[src/rtl/cpu_pkg.sv]
// rtl/cpu_pkg.sv - shared types and constants for the fetch front end
//
// Contents:
//   XLEN, ILEN        address and instruction widths (16)
//   PC_STEP           byte distance between consecutive instructions
//   fetch_state_e     sequencer state encoding (IDLE=0, FETCH=1, HALT=2)
package cpu_pkg;

    localparam int XLEN = 16;
    localparam int ILEN = 16;
    localparam logic [XLEN-1:0] PC_STEP = 16'd2;

    typedef enum logic [1:0] {
        ST_IDLE  = 2'd0,
        ST_FETCH = 2'd1,
        ST_HALT  = 2'd2
    } fetch_state_e;

endpackage

[src/rtl/fetch_fifo.sv]
// rtl/fetch_fifo.sv - prefetch buffer holding {pc, ins} pairs
//
// Ports:
//   clk, rst              clock, asynchronous active-high reset
//   push, push_pc/ins     write an entry at the tail
//   pop                   remove the head (ignored when empty)
//   flush                 empty the buffer; wins over push and pop
//   count                 number of valid entries (0..DEPTH)
//   head_pc, head_ins     oldest entry; storage is zeroed by reset
module fetch_fifo
    import cpu_pkg::*;
#(
    parameter int DEPTH = 2,
    localparam int AW = (DEPTH > 1) ? $clog2(DEPTH) : 1,
    localparam int CW = $clog2(DEPTH + 1)
) (
    input  logic            clk,
    input  logic            rst,
    input  logic            push,
    input  logic [XLEN-1:0] push_pc,
    input  logic [ILEN-1:0] push_ins,
    input  logic            pop,
    input  logic            flush,
    output logic [CW-1:0]   count,
    output logic [XLEN-1:0] head_pc,
    output logic [ILEN-1:0] head_ins
);

    localparam logic [CW-1:0] DEPTH_C = CW'(DEPTH);

    logic [XLEN-1:0] mem_pc  [DEPTH];
    logic [ILEN-1:0] mem_ins [DEPTH];
    logic [AW-1:0]   wp;
    logic [AW-1:0]   rp;
    logic            do_pop;
    logic            do_push;

    assign do_pop  = pop && (count != '0);
    // A push into a full buffer is only legal when the head leaves in the same cycle.
    assign do_push = push && ((count < DEPTH_C) || do_pop);

    always_ff @(posedge clk or posedge rst) begin
        if (rst) begin
            wp    <= '0;
            rp    <= '0;
            count <= '0;
            for (int i = 0; i < DEPTH; i++) begin
                mem_pc[i]  <= '0;
                mem_ins[i] <= '0;
            end
        end else if (flush) begin
            wp    <= '0;
            rp    <= '0;
            count <= '0;
        end else begin
            if (do_push) begin
                mem_pc[wp]  <= push_pc;
                mem_ins[wp] <= push_ins;
                wp          <= wp + AW'(1);
            end
            if (do_pop) begin
                rp <= rp + AW'(1);
            end
            count <= count + CW'(do_push) - CW'(do_pop);
        end
    end

    assign head_pc  = mem_pc[rp];
    assign head_ins = mem_ins[rp];

endmodule

[src/rtl/fetch_sequencer.sv]
// rtl/fetch_sequencer.sv - PC owner, instruction fetch and issue to decode
//
// Ports:
//   clk, rst                 clock, asynchronous active-high reset
//   imem_pc / imem_ins       combinational instruction memory read port
//   redirect_valid/_pc       one-cycle flush and restart at a new PC
//   halt                     level; stops new fetches while high
//   out_valid/ready/ins/pc   issue handshake toward decode
//   halted                   sequencer is in HALT
//   misaligned               only with FETCH_ALIGN_CHK_EN: odd redirect target seen
//
// Build option FETCH_ALIGN_CHK_EN adds the misaligned flag, which blocks fetch
// until a redirect with an even target arrives.
module fetch_sequencer
    import cpu_pkg::*;
#(
    parameter logic [XLEN-1:0] RESET_PC = 16'h0000,
    parameter int              DEPTH    = 2
) (
    input  logic            clk,
    input  logic            rst,
    output logic [XLEN-1:0] imem_pc,
    input  logic [ILEN-1:0] imem_ins,
    input  logic            redirect_valid,
    input  logic [XLEN-1:0] redirect_pc,
    input  logic            halt,
    output logic            out_valid,
    input  logic            out_ready,
    output logic [ILEN-1:0] out_ins,
    output logic [XLEN-1:0] out_pc,
    output logic            halted
`ifdef FETCH_ALIGN_CHK_EN
    ,
    output logic            misaligned
`endif
);

    localparam int CW = $clog2(DEPTH + 1);
    localparam logic [CW-1:0] DEPTH_C = CW'(DEPTH);

    fetch_state_e    state;
    fetch_state_e    state_nxt;
    logic [XLEN-1:0] fetch_pc;
    logic [CW-1:0]   count;
    logic            pop;
    logic            push;
    logic            align_block;

    assign pop = out_valid && out_ready;

    // Redirect wins: the same-cycle pop is discarded by the buffer flush.
    assign push = (state == ST_FETCH) && !halt && !redirect_valid && !align_block
                  && ((count < DEPTH_C) || pop);

    always_comb begin
        state_nxt = state;
        case (state)
            ST_IDLE:  state_nxt = halt ? ST_HALT : ST_FETCH;
            ST_FETCH: state_nxt = halt ? ST_HALT : ST_FETCH;
            ST_HALT:  state_nxt = halt ? ST_HALT : ST_FETCH;
            default:  state_nxt = ST_IDLE;
        endcase
    end

    always_ff @(posedge clk or posedge rst) begin
        if (rst) begin
            state    <= ST_IDLE;
            fetch_pc <= RESET_PC;
        end else begin
            state <= state_nxt;
            if (redirect_valid) begin
                fetch_pc <= redirect_pc;
            end else if (push) begin
                fetch_pc <= fetch_pc + PC_STEP;
            end
        end
    end

`ifdef FETCH_ALIGN_CHK_EN
    always_ff @(posedge clk or posedge rst) begin
        if (rst) begin
            misaligned <= 1'b0;
        end else if (redirect_valid) begin
            misaligned <= redirect_pc[0];
        end
    end
    assign align_block = misaligned;
`else
    assign align_block = 1'b0;
`endif

    fetch_fifo #(
        .DEPTH (DEPTH)
    ) u_fifo (
        .clk      (clk),
        .rst      (rst),
        .push     (push),
        .push_pc  (fetch_pc),
        .push_ins (imem_ins),
        .pop      (pop),
        .flush    (redirect_valid),
        .count    (count),
        .head_pc  (out_pc),
        .head_ins (out_ins)
    );

    assign imem_pc   = fetch_pc;
    assign out_valid = (count != '0);
    assign halted    = (state == ST_HALT);

endmodule

[config.mk]
export PLATFORM = asap7
export DESIGN_NAME = fetch_sequencer
export DESIGN_NICKNAME = d
export VERILOG_FILES = /design/src/rtl/cpu_pkg.sv /design/src/rtl/fetch_fifo.sv /design/src/rtl/fetch_sequencer.sv
export SDC_FILE = /design/constraint.sdc
export NUM_CORES = 1
export LEC_CHECK = 0
export BUFFER_PORTS_ARGS = -buffer_cell BUFx2_ASAP7_75t_R
export CAP_MARGIN = 20
export CELL_PAD_IN_SITES_DETAIL_PLACEMENT = 0
export CELL_PAD_IN_SITES_GLOBAL_PLACEMENT = 1
export CORE_AREA = 1 1 16 16.2
export CORNER = TC
export CTS_BUF_LIST = BUFx16f_ASAP7_75t_R
export CTS_CLUSTER_DIAMETER = 30
export DETAILED_ROUTE_END_ITERATION = 10
export DIE_AREA = 0 0 17 17.2
export GPL_TIMING_DRIVEN = 0
export PLACE_DENSITY_LB_ADDON = 0.1
export SETUP_SLACK_MARGIN = 50.0
export SLEW_MARGIN = 20
export SYNTH_ARGS = -nofsm -noshare
export SYNTH_HDL_FRONTEND = slang
export SYNTH_SLANG_ARGS = --single-unit
[constraint.sdc]
# times in ps, capacitances in fF
create_clock -name clk -period 295 [get_ports clk]
set_input_delay 14.75 -clock clk [delete_from_list [all_inputs] [get_ports clk]]
set_output_delay 14.75 -clock clk [all_outputs]
set_load 0.5 [all_outputs]
### Yosys cells after proc, flatten, opt, wreduce, memory -nomap -nowiden

Index checks and enable logic that the tools add are counted.

| operators by class | value |
|---|---|
| add/subtract/negate cells | 5 |
| $lt $le $gt $ge | 4 |
| equal/unequal tests | 2 |
| mux-type cells | 19 |
| bitwise gates (word level) | 3 |
| reduce and logical (&&, ||, !) cells | 18 |

Operators with widths:

| cell | count |
|---|---|
| 2-to-1 mux 16 bit | 9 |
| bitwise mux 32 bit | 2 |
| adder 16 x 2 -> 16 bit, second input constant | 1 |
| demux 16 bit (select 1 bit) | 1 |
| nonzero test 2 bit | 4 |
| logical AND 1 bit | 7 |
| 2-to-1 mux 2 bit | 3 |
| greater-or-equal comparator 2 bit, second input constant | 2 |
| 2-to-1 mux 1 bit | 4 |
| NOT 1 -> 2 bit | 2 |
| OR reduction 3 bit | 1 |
| adder 1 bit, second input constant | 2 |
| adder 2 x 1 -> 2 bit | 1 |
| == test 2 x 1 -> 1 bit, second input constant | 1 |
| == test 2 bit, second input constant | 1 |
| zero test 1 bit | 2 |
| zero test 2 bit | 1 |
| logical OR 1 bit | 2 |
| less-than comparator 2 x 1 -> 1 bit, second input constant | 1 |
| less-than comparator 2 bit, second input constant | 1 |
| AND reduction 2 bit | 1 |
| subtractor 2 x 1 -> 2 bit | 1 |
| NOT 1 bit | 1 |

| word-level totals | value |
|---|---|
| register bits after elaboration | 86 |
| bits of input ports | 37 |
| output and inout bits | 50 |
| logic and storage cells | 60 |

### Logic depth before layout (Yosys ltp)

Gate-level depths: netlist of the first run.

| depth | value |
|---|---|
| word-level depth | 8 |
| depth in mapped cells | 7 |
| gate-level depth less buffers | 4 |

### Hierarchy

Synthesis of the first run repeated with hierarchy kept, for this count alone.

| second synthesis, totals | value |
|---|---|
| cell total of the unflattened synthesis | 463 |
| area, all modules | 66.281 um^2 |

Modules (own cells, without submodules):

| module | instances | cells each | area an instance (um^2) | sequential area each (um^2) |
|---|---|---|---|---|
| fetch_fifo | 1 | 339 | 50.491 | 25.777 |
| fetch_sequencer | 1 | 124 | 15.790 | 6.823 |

### Least setup slack after synthesis of the first run

OpenSTA, ideal clock, no wires.

| timing | value |
|---|---|
| path kind | reg-to-reg |
| from | register fetch_pc[1], in the netlist imem_pc[1] |
| to | register fetch_pc[12], in the netlist imem_pc[12] |
| library setup time | 21.5 ps |
| arrival time | 235.5 ps |
| data required time | 273.5 ps |
| path slack | 38.1 ps |
| cell stages (with the launch flop) | 6 |
| buffers on the path | 1 |
| period minus slack after synthesis | 256.9 ps |
| path through | DFFASRHQNx1 OR5x1 BUFx6f NOR3x1 AND5x1 AO221x1 |

| between the ends | value |
|---|---|
| longest elaborated chain between the ends | 3 |

RTL lines:

| item | RTL line | text |
|---|---|---|
| start: declaration | fetch_sequencer.sv:43 | `logic [XLEN-1:0] fetch_pc;` |
| start signal: assignment | fetch_sequencer.sv:72 | `fetch_pc <= redirect_pc;` |
| start signal: assignment | fetch_sequencer.sv:74 | `fetch_pc <= fetch_pc + PC_STEP;` |
| adder 16 x 2 -> 16 bit | fetch_sequencer.sv:74 |  |
| 2-to-1 mux 16 bit | fetch_sequencer.sv:73 | `end else if (push) begin` |
| 2-to-1 mux 16 bit | fetch_sequencer.sv:71 | `if (redirect_valid) begin` |

Every way passes these cells. The select of a mux whose other input is x is not followed.
A chain may end at the register's enable or synchronous reset.

### Worst setup path in the final report of the first run

| timing | value |
|---|---|
| from | register u_fifo.count[1] |
| to | register fetch_pc[10], in the netlist imem_pc[10] |

| between the ends | value |
|---|---|
| longest elaborated chain between the ends | 5 |
| elaborated cells between the ends (all ways) | 6 |
| those cells by class | order compare (1); reduce/logical (5) |

RTL lines:

| item | RTL line | text |
|---|---|---|
| start: declaration | fetch_fifo.sv:24 | `output logic [CW-1:0] count,` |
| start signal: assignment | fetch_fifo.sv:64 | `count <= count + CW'(do_push) - CW'(do_pop);` |
| parallel branches: the longest is 2 deep, another holds less-than comparator 2 bit | -- |  |
| logical OR 1 bit * | fetch_sequencer.sv:53 | `&& ((count < DEPTH_C) \|\| pop);` |
| logical AND 1 bit * | fetch_sequencer.sv:53 |  |
| nonzero test 2 bit (no line) * | -- |  |

Every way passes the cells marked *.

==> impl_metrics.toml, run 1 <==
[detailed_routing]
vias = 5004
wl_per_cell_um = 2.03
wl_m2_um = 663
m4WireLength_um = 107
highest_layer = "M5"
drc = 0
wl_mm = 1.65
ant_nets = 0
drt_pass1_iterations = 4
vias_per_cell = 6.15
drtIter0Drc = 104
dr_wl_m3_um = 833

[floorplanning]
die_h_um = 17.2
die_w_um = 17
floorplan.die_area_um2 = 292
fp.coreArea_um2 = 226
start_util = 0.293
num_rows = 56
top_level_ports = 87

[yosys]
synth_area_um2 = 66.3
ys.flop_type = "DFFASRHQNx1"
synth_largest_area_cell = "DFFASRHQNx1"
avgSynthCellArea_um2 = 0.144
synth-warning-count = 1
synth_cells = 461
async_flop_share = 1.00
synth.top_cell.area_share = 0.492
synth_area_leaders = "DFFASRHQNx1 49%, OA21x2 15%, NAND2x1 9.5%"
synth_seq_area_share = 0.492
synth_seq_cells = 86
synth_cell_type_count = 31

[timing]
clock_skew_ps = 3.09
finalWorstSetupSlack_ps = 36.9
rsz0062_at_grt = "yes"
fmax_mhz = 3880
min_period_ps = 258
min_period_over_period = 0.875
setup_violations = 0
worst_pin_slew_ps = 72.3
maxSlewViolCount = 0
hold_violations = 0
relSlewSlack = 0.774
hold_ws_ps = 3.72

[cts]
clock-sinks = 86
clk_pin_slew_ps = 11
htreeDepth = 3
insertion_delay_ps = 47
cts_buffers = 9
max-clock-path-buffers = 2
cts_root_buf = "BUFx16f"
cts_tree = "done"

[placed_design]
portBuffers = 85
place.gp.congestion = 0.519
hpwl_mm = 1.17
placed_area_um2 = 82.1
pre_cts_ws_ps = 19.8

[finish]
antennaDiodeCount = 0
nNetsFinal = 734
final_common_cell = "BUFx2"
final_cell_mix = "102 x BUFx2, 99 x OA21x2, 86 x DFFASRHQNx1, 86 x TIEHIx1, 60 x INVx1"
final_util = 0.408
drive_gt1_frac = 0.521
n_fill_cell = 1168
stdcell_area_um2 = 92.4
syn2layout_area_growth_pct = 39.4

[critical_path]
critPathLaunch = "u_fifo.count[1]"
rrSetupSlack_ps = 37
crit_family = "simple AND/OR/NAND/NOR gates"
worstPathCellList = "BUFx3, OR2x2, AND5x2, BUFx6f, AND4x1, AO221x1"
start_kind = "register"
slowest_delay_ps = 67
crit_slowest_cell = "DFFASRHQNx1"
critPathCapture = "imem_pc[10]"
worstSetupPathType = "reg -> reg"
cp_num_cells = 6
reg2regPathDepth = 6
critPathCaptureType = "register"
cp.arrival_ps = 286
cp_num_buf_inv = 2
required_ps = 323
path_max_fanout = 7
timing.rr.start = "u_fifo.count[1]"
rr_endpoint = "imem_pc[10]"

[power]
power.density_nw_per_um2 = 12600
power.leakage_nw = 77.8
total_power_mw = 1.16
irDropWorstVdd_v = 0.00386

[grt]
grt_pass1_vias = 4760
grt_use_total = 0.0691
grt_max_degree = 33
grt_pass1_wl_mm = 2.52
overflow = 0

[worst_hold_path]
hold_class = "in -> async"

[flow_run]
maxCapViolations = 0

[status]
outcome = "completed"
==> flip-flops by register name (all words and copies together), names as in the netlist <==
name            flops
imem_pc            16
state               2
u_fifo.count        2
u_fifo.mem_ins     32
u_fifo.mem_pc      32
u_fifo.rp           1
u_fifo.wp           1
==> worst min path at each step <==
stage	from	endpoint	slack, ps	cells past startpoint
2_1_floorplan	halt	state[1]	18	1
3_3_place_gp	halt	state[1]	40	2
3_5_place_dp	rst	u_fifo.mem_ins[10]	39	3
4_1_cts	redirect_pc[1]	imem_pc[1]	0.9	3
5_1_grt	redirect_pc[1]	imem_pc[1]	2	3
6_report	rst	u_fifo.mem_ins[10]	4	4
==> power breakdown <==
group          internal, mW  total [mW]  leakage (nW)  switching (mW)
logic                 0.220       0.355          57.8           0.135
registers             0.394       0.455          15.1          0.0607
clock network         0.213       0.353          4.83           0.140
total                 0.827        1.16          77.8           0.336
==> cells by family after synthesis <==
group | count (synthesis) | share of synthesized area
and+or+nand+nor | 151 | 0.211
AOI/OAI and AO/OA | 135 | 0.217
DFF | 86 | 0.492
buffers and inverters | 86 | 0.0752
xor gates and xnor gates | 2 | 0.00484
other | 1 | 0.000660
==> synthesized netlist by cell type (3+ instances only) <==
library cell,instances
BUFx6f,4
AND3x1,4
OR5x1,6
AO221x1,6
DFFASRHQNx1,86
OR4x1,5
OA21x2,99
BUFx3,10
AO21x1,15
NOR2x1,7
BUFx2,13
AO32x1,3
NAND2x1,72
AND2x2,5
OR2x2,36
OA211x2,3
AND4x1,4
INVx1,59
OR3x1,6
==> cell type report <==
cell class | count | area (um^2) | area share
Buffer | 27 | 4.17 | 0.0451
Clock buffer | 9 | 2.89 | 0.0312
Clock inverter | 6 | 0.306 | 0.00331
Inverter | 59 | 2.62 | 0.0284
Multi-Input combinational cell | 288 | 30.7 | 0.332
Sequential cell | 86 | 32.6 | 0.353
Tap cell | 112 | 3.27 | 0.0354
Tie cell | 86 | 3.76 | 0.0407
Timing Repair Buffer | 140 | 12.1 | 0.131
==> stage by stage <==
stage          std cells  setup TNS, ps
4_1_cts              805              0
3_3_place_gp         743          -4053
2_1_floorplan        546              0
5_1_grt              813              0
6_report             813              0
3_5_place_dp         746              0
==> tightest hold or removal path, cell delays in order <==
cell	delay, ps
BUFx2	15
BUFx2	19
INVx3	7
BUFx16f	20
==> layer usage <==
metal / GRT usage / vias to the layer above
M1: - / 1902
M2: 0.160 / 2831
M3: 0.138 / 214
M4: 0.0179 / 57
M5: 0.0227 / 0
M6: 0 / 0
M7: 0 / -
==> timing repair <==
item | 4_1_cts | 5_1_grt
resized for setup | 25 | 49
pin swaps | 5 | 6
cloned | 2 | 3
endpoints found under the hold margin | 57 | 0
hold buffers | 26 | 0
setup buffers | 16 | 5
endpoints found under the setup margin | 103 | 113
(Power assumes the default switching activity.)
==> inputs of run 2 (changes only) <==
--- a/config.mk
+++ b/config.mk
@@ -21,4 +21,6 @@
 export SLEW_MARGIN = 20
 export SYNTH_ARGS = -nofsm -noshare
 export SYNTH_HDL_FRONTEND = slang
+export SYNTH_HIERARCHICAL = 1
+export SYNTH_MINIMUM_KEEP_SIZE = 0
 export SYNTH_SLANG_ARGS = --single-unit
==> impl_metrics.toml, run 2 <==
[status]
outcome = "finished with violations"
violations = "setup timing"

[power]
combPwrFrac = 0.266
seqPwrFrac = 0.387
power.density_nw_per_um2 = 11600
intPower_mw = 0.776
netSwitchingFraction = 0.284
pwr-share-clk = 0.347
switchingPower_mw = 0.307
irDropWorstVdd_v = 0.00366
power.leakage_nw = 89.0

[yosys]
synth_seq_cells = 86
avgSynthCellArea_um2 = 0.143
synth_cell_type_count = 27
synth_area_um2 = 66.3
synth_largest_area_cell = "DFFASRHQNx1"
synth_seq_area_share = 0.492
ys.flop_type = "DFFASRHQNx1"
synth_cells = 463
synth_top_cells_by_count = "101 x OA21x2, 97 x NAND2x1, 86 x DFFASRHQNx1"
synth-warning-count = 33
async_flop_share = 1.00
yosysMostFrequentCell = "OA21x2"
synth_area_leaders = "DFFASRHQNx1 49%, OA21x2 16%, NAND2x1 13%"
synth.top_cell.area_share = 0.492

[floorplanning]
start_util = 0.293
fp.coreArea_um2 = 226
die_w_um = 17
die_h_um = 17.2
num_rows = 56
top_level_ports = 87
floorplan.die_area_um2 = 292

[critical_path]
critPathLaunch = "state[1]"
start_kind = "register"
path_max_fanout = 9
cp.arrival_ps = 348
required_ps = 324
timing.rr.start = "state[1]"
rr_endpoint = "u_fifo/mem_pc[15]"
worstSetupPathType = "reg -> reg"
reg2regPathDepth = 10
critPathCaptureType = "register"
rrSetupSlack_ps = -24

[detailed_routing]
vias = 5031
wl_per_cell_um = 2.03
drtIter0Drc = 84
drc = 0
ant_nets = 0
vias_per_cell = 6.08
drt_pass1_iterations = 3
wl_mm = 1.68

[cts]
clock-sinks = 86
insertion_delay_ps = 49
cts_root_buf = "BUFx16f"
clk_pin_slew_ps = 13
max-clock-path-buffers = 2
cts_tree = "done"
cts_buffers = 9
htreeDepth = 3

[timing]
min_period_ps = 319
clock_skew_ps = 4.53
setup_violations = 72
hold_violations = 0
worst_pin_slew_ps = 167
maxSlewViolCount = 0
fmax_mhz = 3130
tns_ps = -1391
relSlewSlack = 0.477
finalWorstSetupSlack_ps = -24.1
rsz0062_at_grt = "yes"
min_period_over_period = 1.08

[placed_design]
portBuffers = 86
place.gp.congestion = 0.545
placed_area_um2 = 80.3
hpwl_mm = 1.14
pre_cts_ws_ps = -71.6

[finish]
drive_gt1_frac = 0.477
nNetsFinal = 747
n_fill_cell = 1187
final_util = 0.412
syn2layout_area_growth_pct = 40.7
stdcell_area_um2 = 93.2
antennaDiodeCount = 0
final_cell_mix = "101 x OA21x2, 96 x BUFx2, 86 x DFFASRHQNx1, 86 x TIEHIx1, 80 x NAND2x1"
final_common_cell = "OA21x2"

[grt]
grt_max_degree = 37
grt_pass1_wl_mm = 2.56
grt_use_total = 0.0709
overflow = 0
grt_pass1_vias = 4718

[worst_hold_path]
hold_path.startpoint = "halt"
hold_class = "in -> reg"
min_to = "state[1]"
whs_path_depth = 3

[flow_run]
maxCapViolations = 0
==> run 2: layout make-up <==
| type | instances | area (um^2) | share of cell area |
|---|---|---|---|
| clock inverters | 7 | 0.598 | 0.00641 |
| flip-flops and latches | 86 | 32.6 | 0.350 |
| plain buffers | 24 | 4.34 | 0.0466 |
| well taps | 112 | 3.27 | 0.0350 |
| repair buffers | 152 | 14.1 | 0.151 |
| multi-input cells | 286 | 28.8 | 0.308 |
| inverters | 65 | 2.92 | 0.0313 |
| tie cells | 86 | 3.76 | 0.0403 |
| clock buffers | 9 | 2.89 | 0.0310 |
==> run 2: through the flow <==
| step | total power [mW] | hold slack, ps | instances |
|---|---|---|---|
| after floorplan | 0.598 | 17.7 | 547 |
| after global placement | 0.675 | 38.8 | 745 |
| after detailed placement | 0.679 | 39.5 | 747 |
| after CTS | 1.08 | 0.517 | 818 |
| after global routing | 1.12 | 2.65 | 827 |
| final | 1.08 | 2.81 | 827 |
==> run 2: power by group through the flow <==
stage	clock network, mW	registers [mW]	logic (mW)
4_1_cts	0.381	0.416	0.286
6_report	0.376	0.419	0.288
5_1_grt	0.391	0.422	0.306
3_5_place_dp	0	0.420	0.258
3_3_place_gp	0	0.421	0.254
2_1_floorplan	0	0.417	0.181
==> run 2: layer usage <==
metal  global-route usage  vias to the layer above  wire length (um)
M1                      -                     1903                 -
M2                  0.167                     2831               706
M3                  0.138                      243               806
M4                 0.0204                       54               116
M5                 0.0227                        0                50
M6                      0                        0                 0
M7                      0                        -                 0
==> run 2: worst max path at each step <==
| stage | endpoint | slack, ps |
|---|---|---|
| after global placement | u_fifo/mem_pc[3] | -71 |
| after global routing | u_fifo/mem_pc[18] | -31 |
| after CTS | u_fifo/mem_pc[9] | -24 |
| final | u_fifo/mem_pc[15] | -24 |
| after detailed placement | u_fifo/mem_pc[10] | -72 |
| after floorplan | u_fifo/mem_pc[27] | -33 |
==> run 2: logic make-up after synthesis <==
| kind of cell | after synthesis | share of synthesized area |
|---|---|---|
| AND/OR/NAND/NOR | 140 | 0.188 |
| other | 2 | 0.00132 |
| flip-flops | 86 | 0.492 |
| XOR/XNOR | 4 | 0.00968 |
| AO/OA/AOI/OAI | 142 | 0.218 |
| buffers and inverters | 89 | 0.0908 |
==> run 2: what timing repair did <==
action	in CTS	in global routing
gates resized for setup	66	26
gates cloned	2	2
pin swaps	22	16
setup endpoints to repair	110	102
hold buffers	23	0
hold endpoints to repair	71	0
setup buffers	30	7
==> run 2: critical path: stages, from the launching register on <==
cell         delay, ps
DFFASRHQNx1         60
INVx1               14
OR4x2               52
NOR2x2              14
BUFx6f              19
OAI21x1             13
OR3x1               33
BUFx6f              26
BUFx6f              26
NAND2x1             11
OA21x2              23
==> inputs of run 3 (changes only) <==
--- a/config.mk
+++ b/config.mk
@@ -9,12 +9,12 @@
 export CAP_MARGIN = 20
 export CELL_PAD_IN_SITES_DETAIL_PLACEMENT = 0
 export CELL_PAD_IN_SITES_GLOBAL_PLACEMENT = 1
-export CORE_AREA = 1 1 16 16.2
+export CORE_AREA = 1 1 13.2 13.4
 export CORNER = TC
 export CTS_BUF_LIST = BUFx16f_ASAP7_75t_R
 export CTS_CLUSTER_DIAMETER = 30
 export DETAILED_ROUTE_END_ITERATION = 10
-export DIE_AREA = 0 0 17 17.2
+export DIE_AREA = 0 0 14.2 14.4
 export GPL_TIMING_DRIVEN = 0
 export PLACE_DENSITY_LB_ADDON = 0.1
 export SETUP_SLACK_MARGIN = 50.0
==> impl_metrics.toml, run 3 (synthesis gave the netlist of run 2 again) <==
[critical_path]
start_kind = "register"
path_max_fanout = 10
cp.arrival_ps = 341
required_ps = 323
critPathCaptureType = "register"
timing.rr.start = "state[0]"
reg2regPathDepth = 9
rrSetupSlack_ps = -17
worstSetupPathType = "reg -> reg"
rr_endpoint = "u_fifo/mem_pc[3]"

[detailed_routing]
vias = 5122
drtIter0Drc = 85
wl_m2_um = 585
drc = 0
ant_nets = 0
drt_pass1_iterations = 4
vias_per_cell = 6.41
wl_per_cell_um = 1.95
dr_wl_m3_um = 771
wl_mm = 1.56
m4WireLength_um = 143

[timing]
min_period_over_period = 1.06
rsz0062_at_grt = "yes"
tns_ps = -956
setup_violations = 65
clock_skew_ps = 4.41
finalWorstSetupSlack_ps = -17.2
hold_ws_ps = 3.32
hold_violations = 0
worst_pin_slew_ps = 166
min_period_ps = 312
relSlewSlack = 0.482
fmax_mhz = 3200
maxSlewViolCount = 0

[power]
power.density_nw_per_um2 = 11700
power.leakage_nw = 81.1
total_power_mw = 1.04
irDropWorstVdd_v = 0.00404

[finish]
syn2layout_area_growth_pct = 34.8
final_cell_mix = "109 x BUFx2, 101 x OA21x2, 95 x NAND2x1"
drive_gt1_frac = 0.447
final_util = 0.605
n_fill_cell = 836
antennaDiodeCount = 0
nNetsFinal = 741
final_common_cell = "BUFx2"

[cts]
clk_pin_slew_ps = 12
max-clock-path-buffers = 2
cts_buffers = 9
clock-sinks = 86
htreeDepth = 3
cts_root_buf = "BUFx16f"
cts_tree = "done"
insertion_delay_ps = 49

[floorplanning]
die_w_um = 14.2
start_util = 0.449
num_rows = 45
fp.coreArea_um2 = 148
top_level_ports = 87
floorplan.die_area_um2 = 204
die_h_um = 14.4

[status]
violations = "setup timing"
outcome = "finished with violations"

[grt]
grt_use_total = 0.0949
overflow = 0
grt_pass1_vias = 4828
grt_pass1_wl_mm = 2.42
grt_max_degree = 27

[placed_design]
portBuffers = 86
pre_cts_ws_ps = -59.2
place.gp.congestion = 0.550
hpwl_mm = 1.05

[worst_hold_path]
min_to = "imem_pc[0]"
hold_class = "in -> reg"
hold_path.startpoint = "redirect_pc[0]"
whs_path_depth = 3

[flow_run]
maxCapViolations = 0
-- run 3: stage by stage --
| step | std cells | cell area (um^2) |
|---|---|---|
| after global routing | 799 | 89.4 |
| after detailed placement | 725 | 79.7 |
| final | 799 | 89.4 |
| after global placement | 723 | 79.0 |
| after CTS | 787 | 87.8 |
| after floorplan | 547 | 70.1 |
-- run 3: cell type report --
cell class	instances	area, um^2	area share
Buffer	24	3.86	0.0432
Tie cell	86	3.76	0.0421
Tap cell	90	2.62	0.0294
Timing Repair Buffer	146	12.5	0.139
Clock buffer	9	2.89	0.0323
Inverter	65	2.90	0.0325
Sequential cell	86	32.6	0.365
Clock inverter	7	0.408	0.00457
Multi-Input combinational cell	286	27.9	0.312
-- run 3: timing repair --
action                     in CTS  in global routing
hold endpoints to repair       52                  1
resized for setup              31                 12
setup buffers                  25                 10
hold buffers                   21                  1
pin swaps                      18                 12
gates cloned                    0                  1
setup endpoints to repair     109                109
-- run 3: metal layers --
metal / global-route usage / vias to the layer above / share of wire
M7: 0 / - / 0
M6: 0 / 0 / 0
M5: 0.0350 / 0 / 0.039
M1: - / 1891 / -
M4: 0.0293 / 65 / 0.092
M3: 0.187 / 314 / 0.49
M2: 0.215 / 2852 / 0.37
-- run 3: worst max-delay path, stage by stage, from the launching register on --
cell and delay [ps]:
DFFASRHQNx1 69, OR4x1 50, NOR2x2 16, BUFx6f 19, OAI21x1 14, OR3x1 34
BUFx6f 26, BUFx12f 23, NAND2x1 12, OA21x2 23
-- run 3: worst max path at each step --
stage / endpoint / slack, ps / cells past startpoint / from
2_1_floorplan: u_fifo/mem_pc[27] / -33 / 10 / state[1]
3_3_place_gp: u_fifo/mem_pc[3] / -58 / 10 / state[1]
3_5_place_dp: u_fifo/mem_pc[3] / -59 / 10 / state[1]
4_1_cts: u_fifo/mem_pc[30] / -14 / 10 / state[1]
5_1_grt: u_fifo/mem_ins[9] / -26 / 10 / state[1]
6_report: u_fifo/mem_pc[3] / -17 / 9 / state[0]
-- run 3: power breakdown --
part | leakage (nW) | internal [mW] | switching [mW]
Combinational | 59.7 | 0.169 | 0.103
Clock | 4.96 | 0.215 | 0.141
Sequential | 16.5 | 0.372 | 0.0422
Total | 81.1 | 0.755 | 0.286
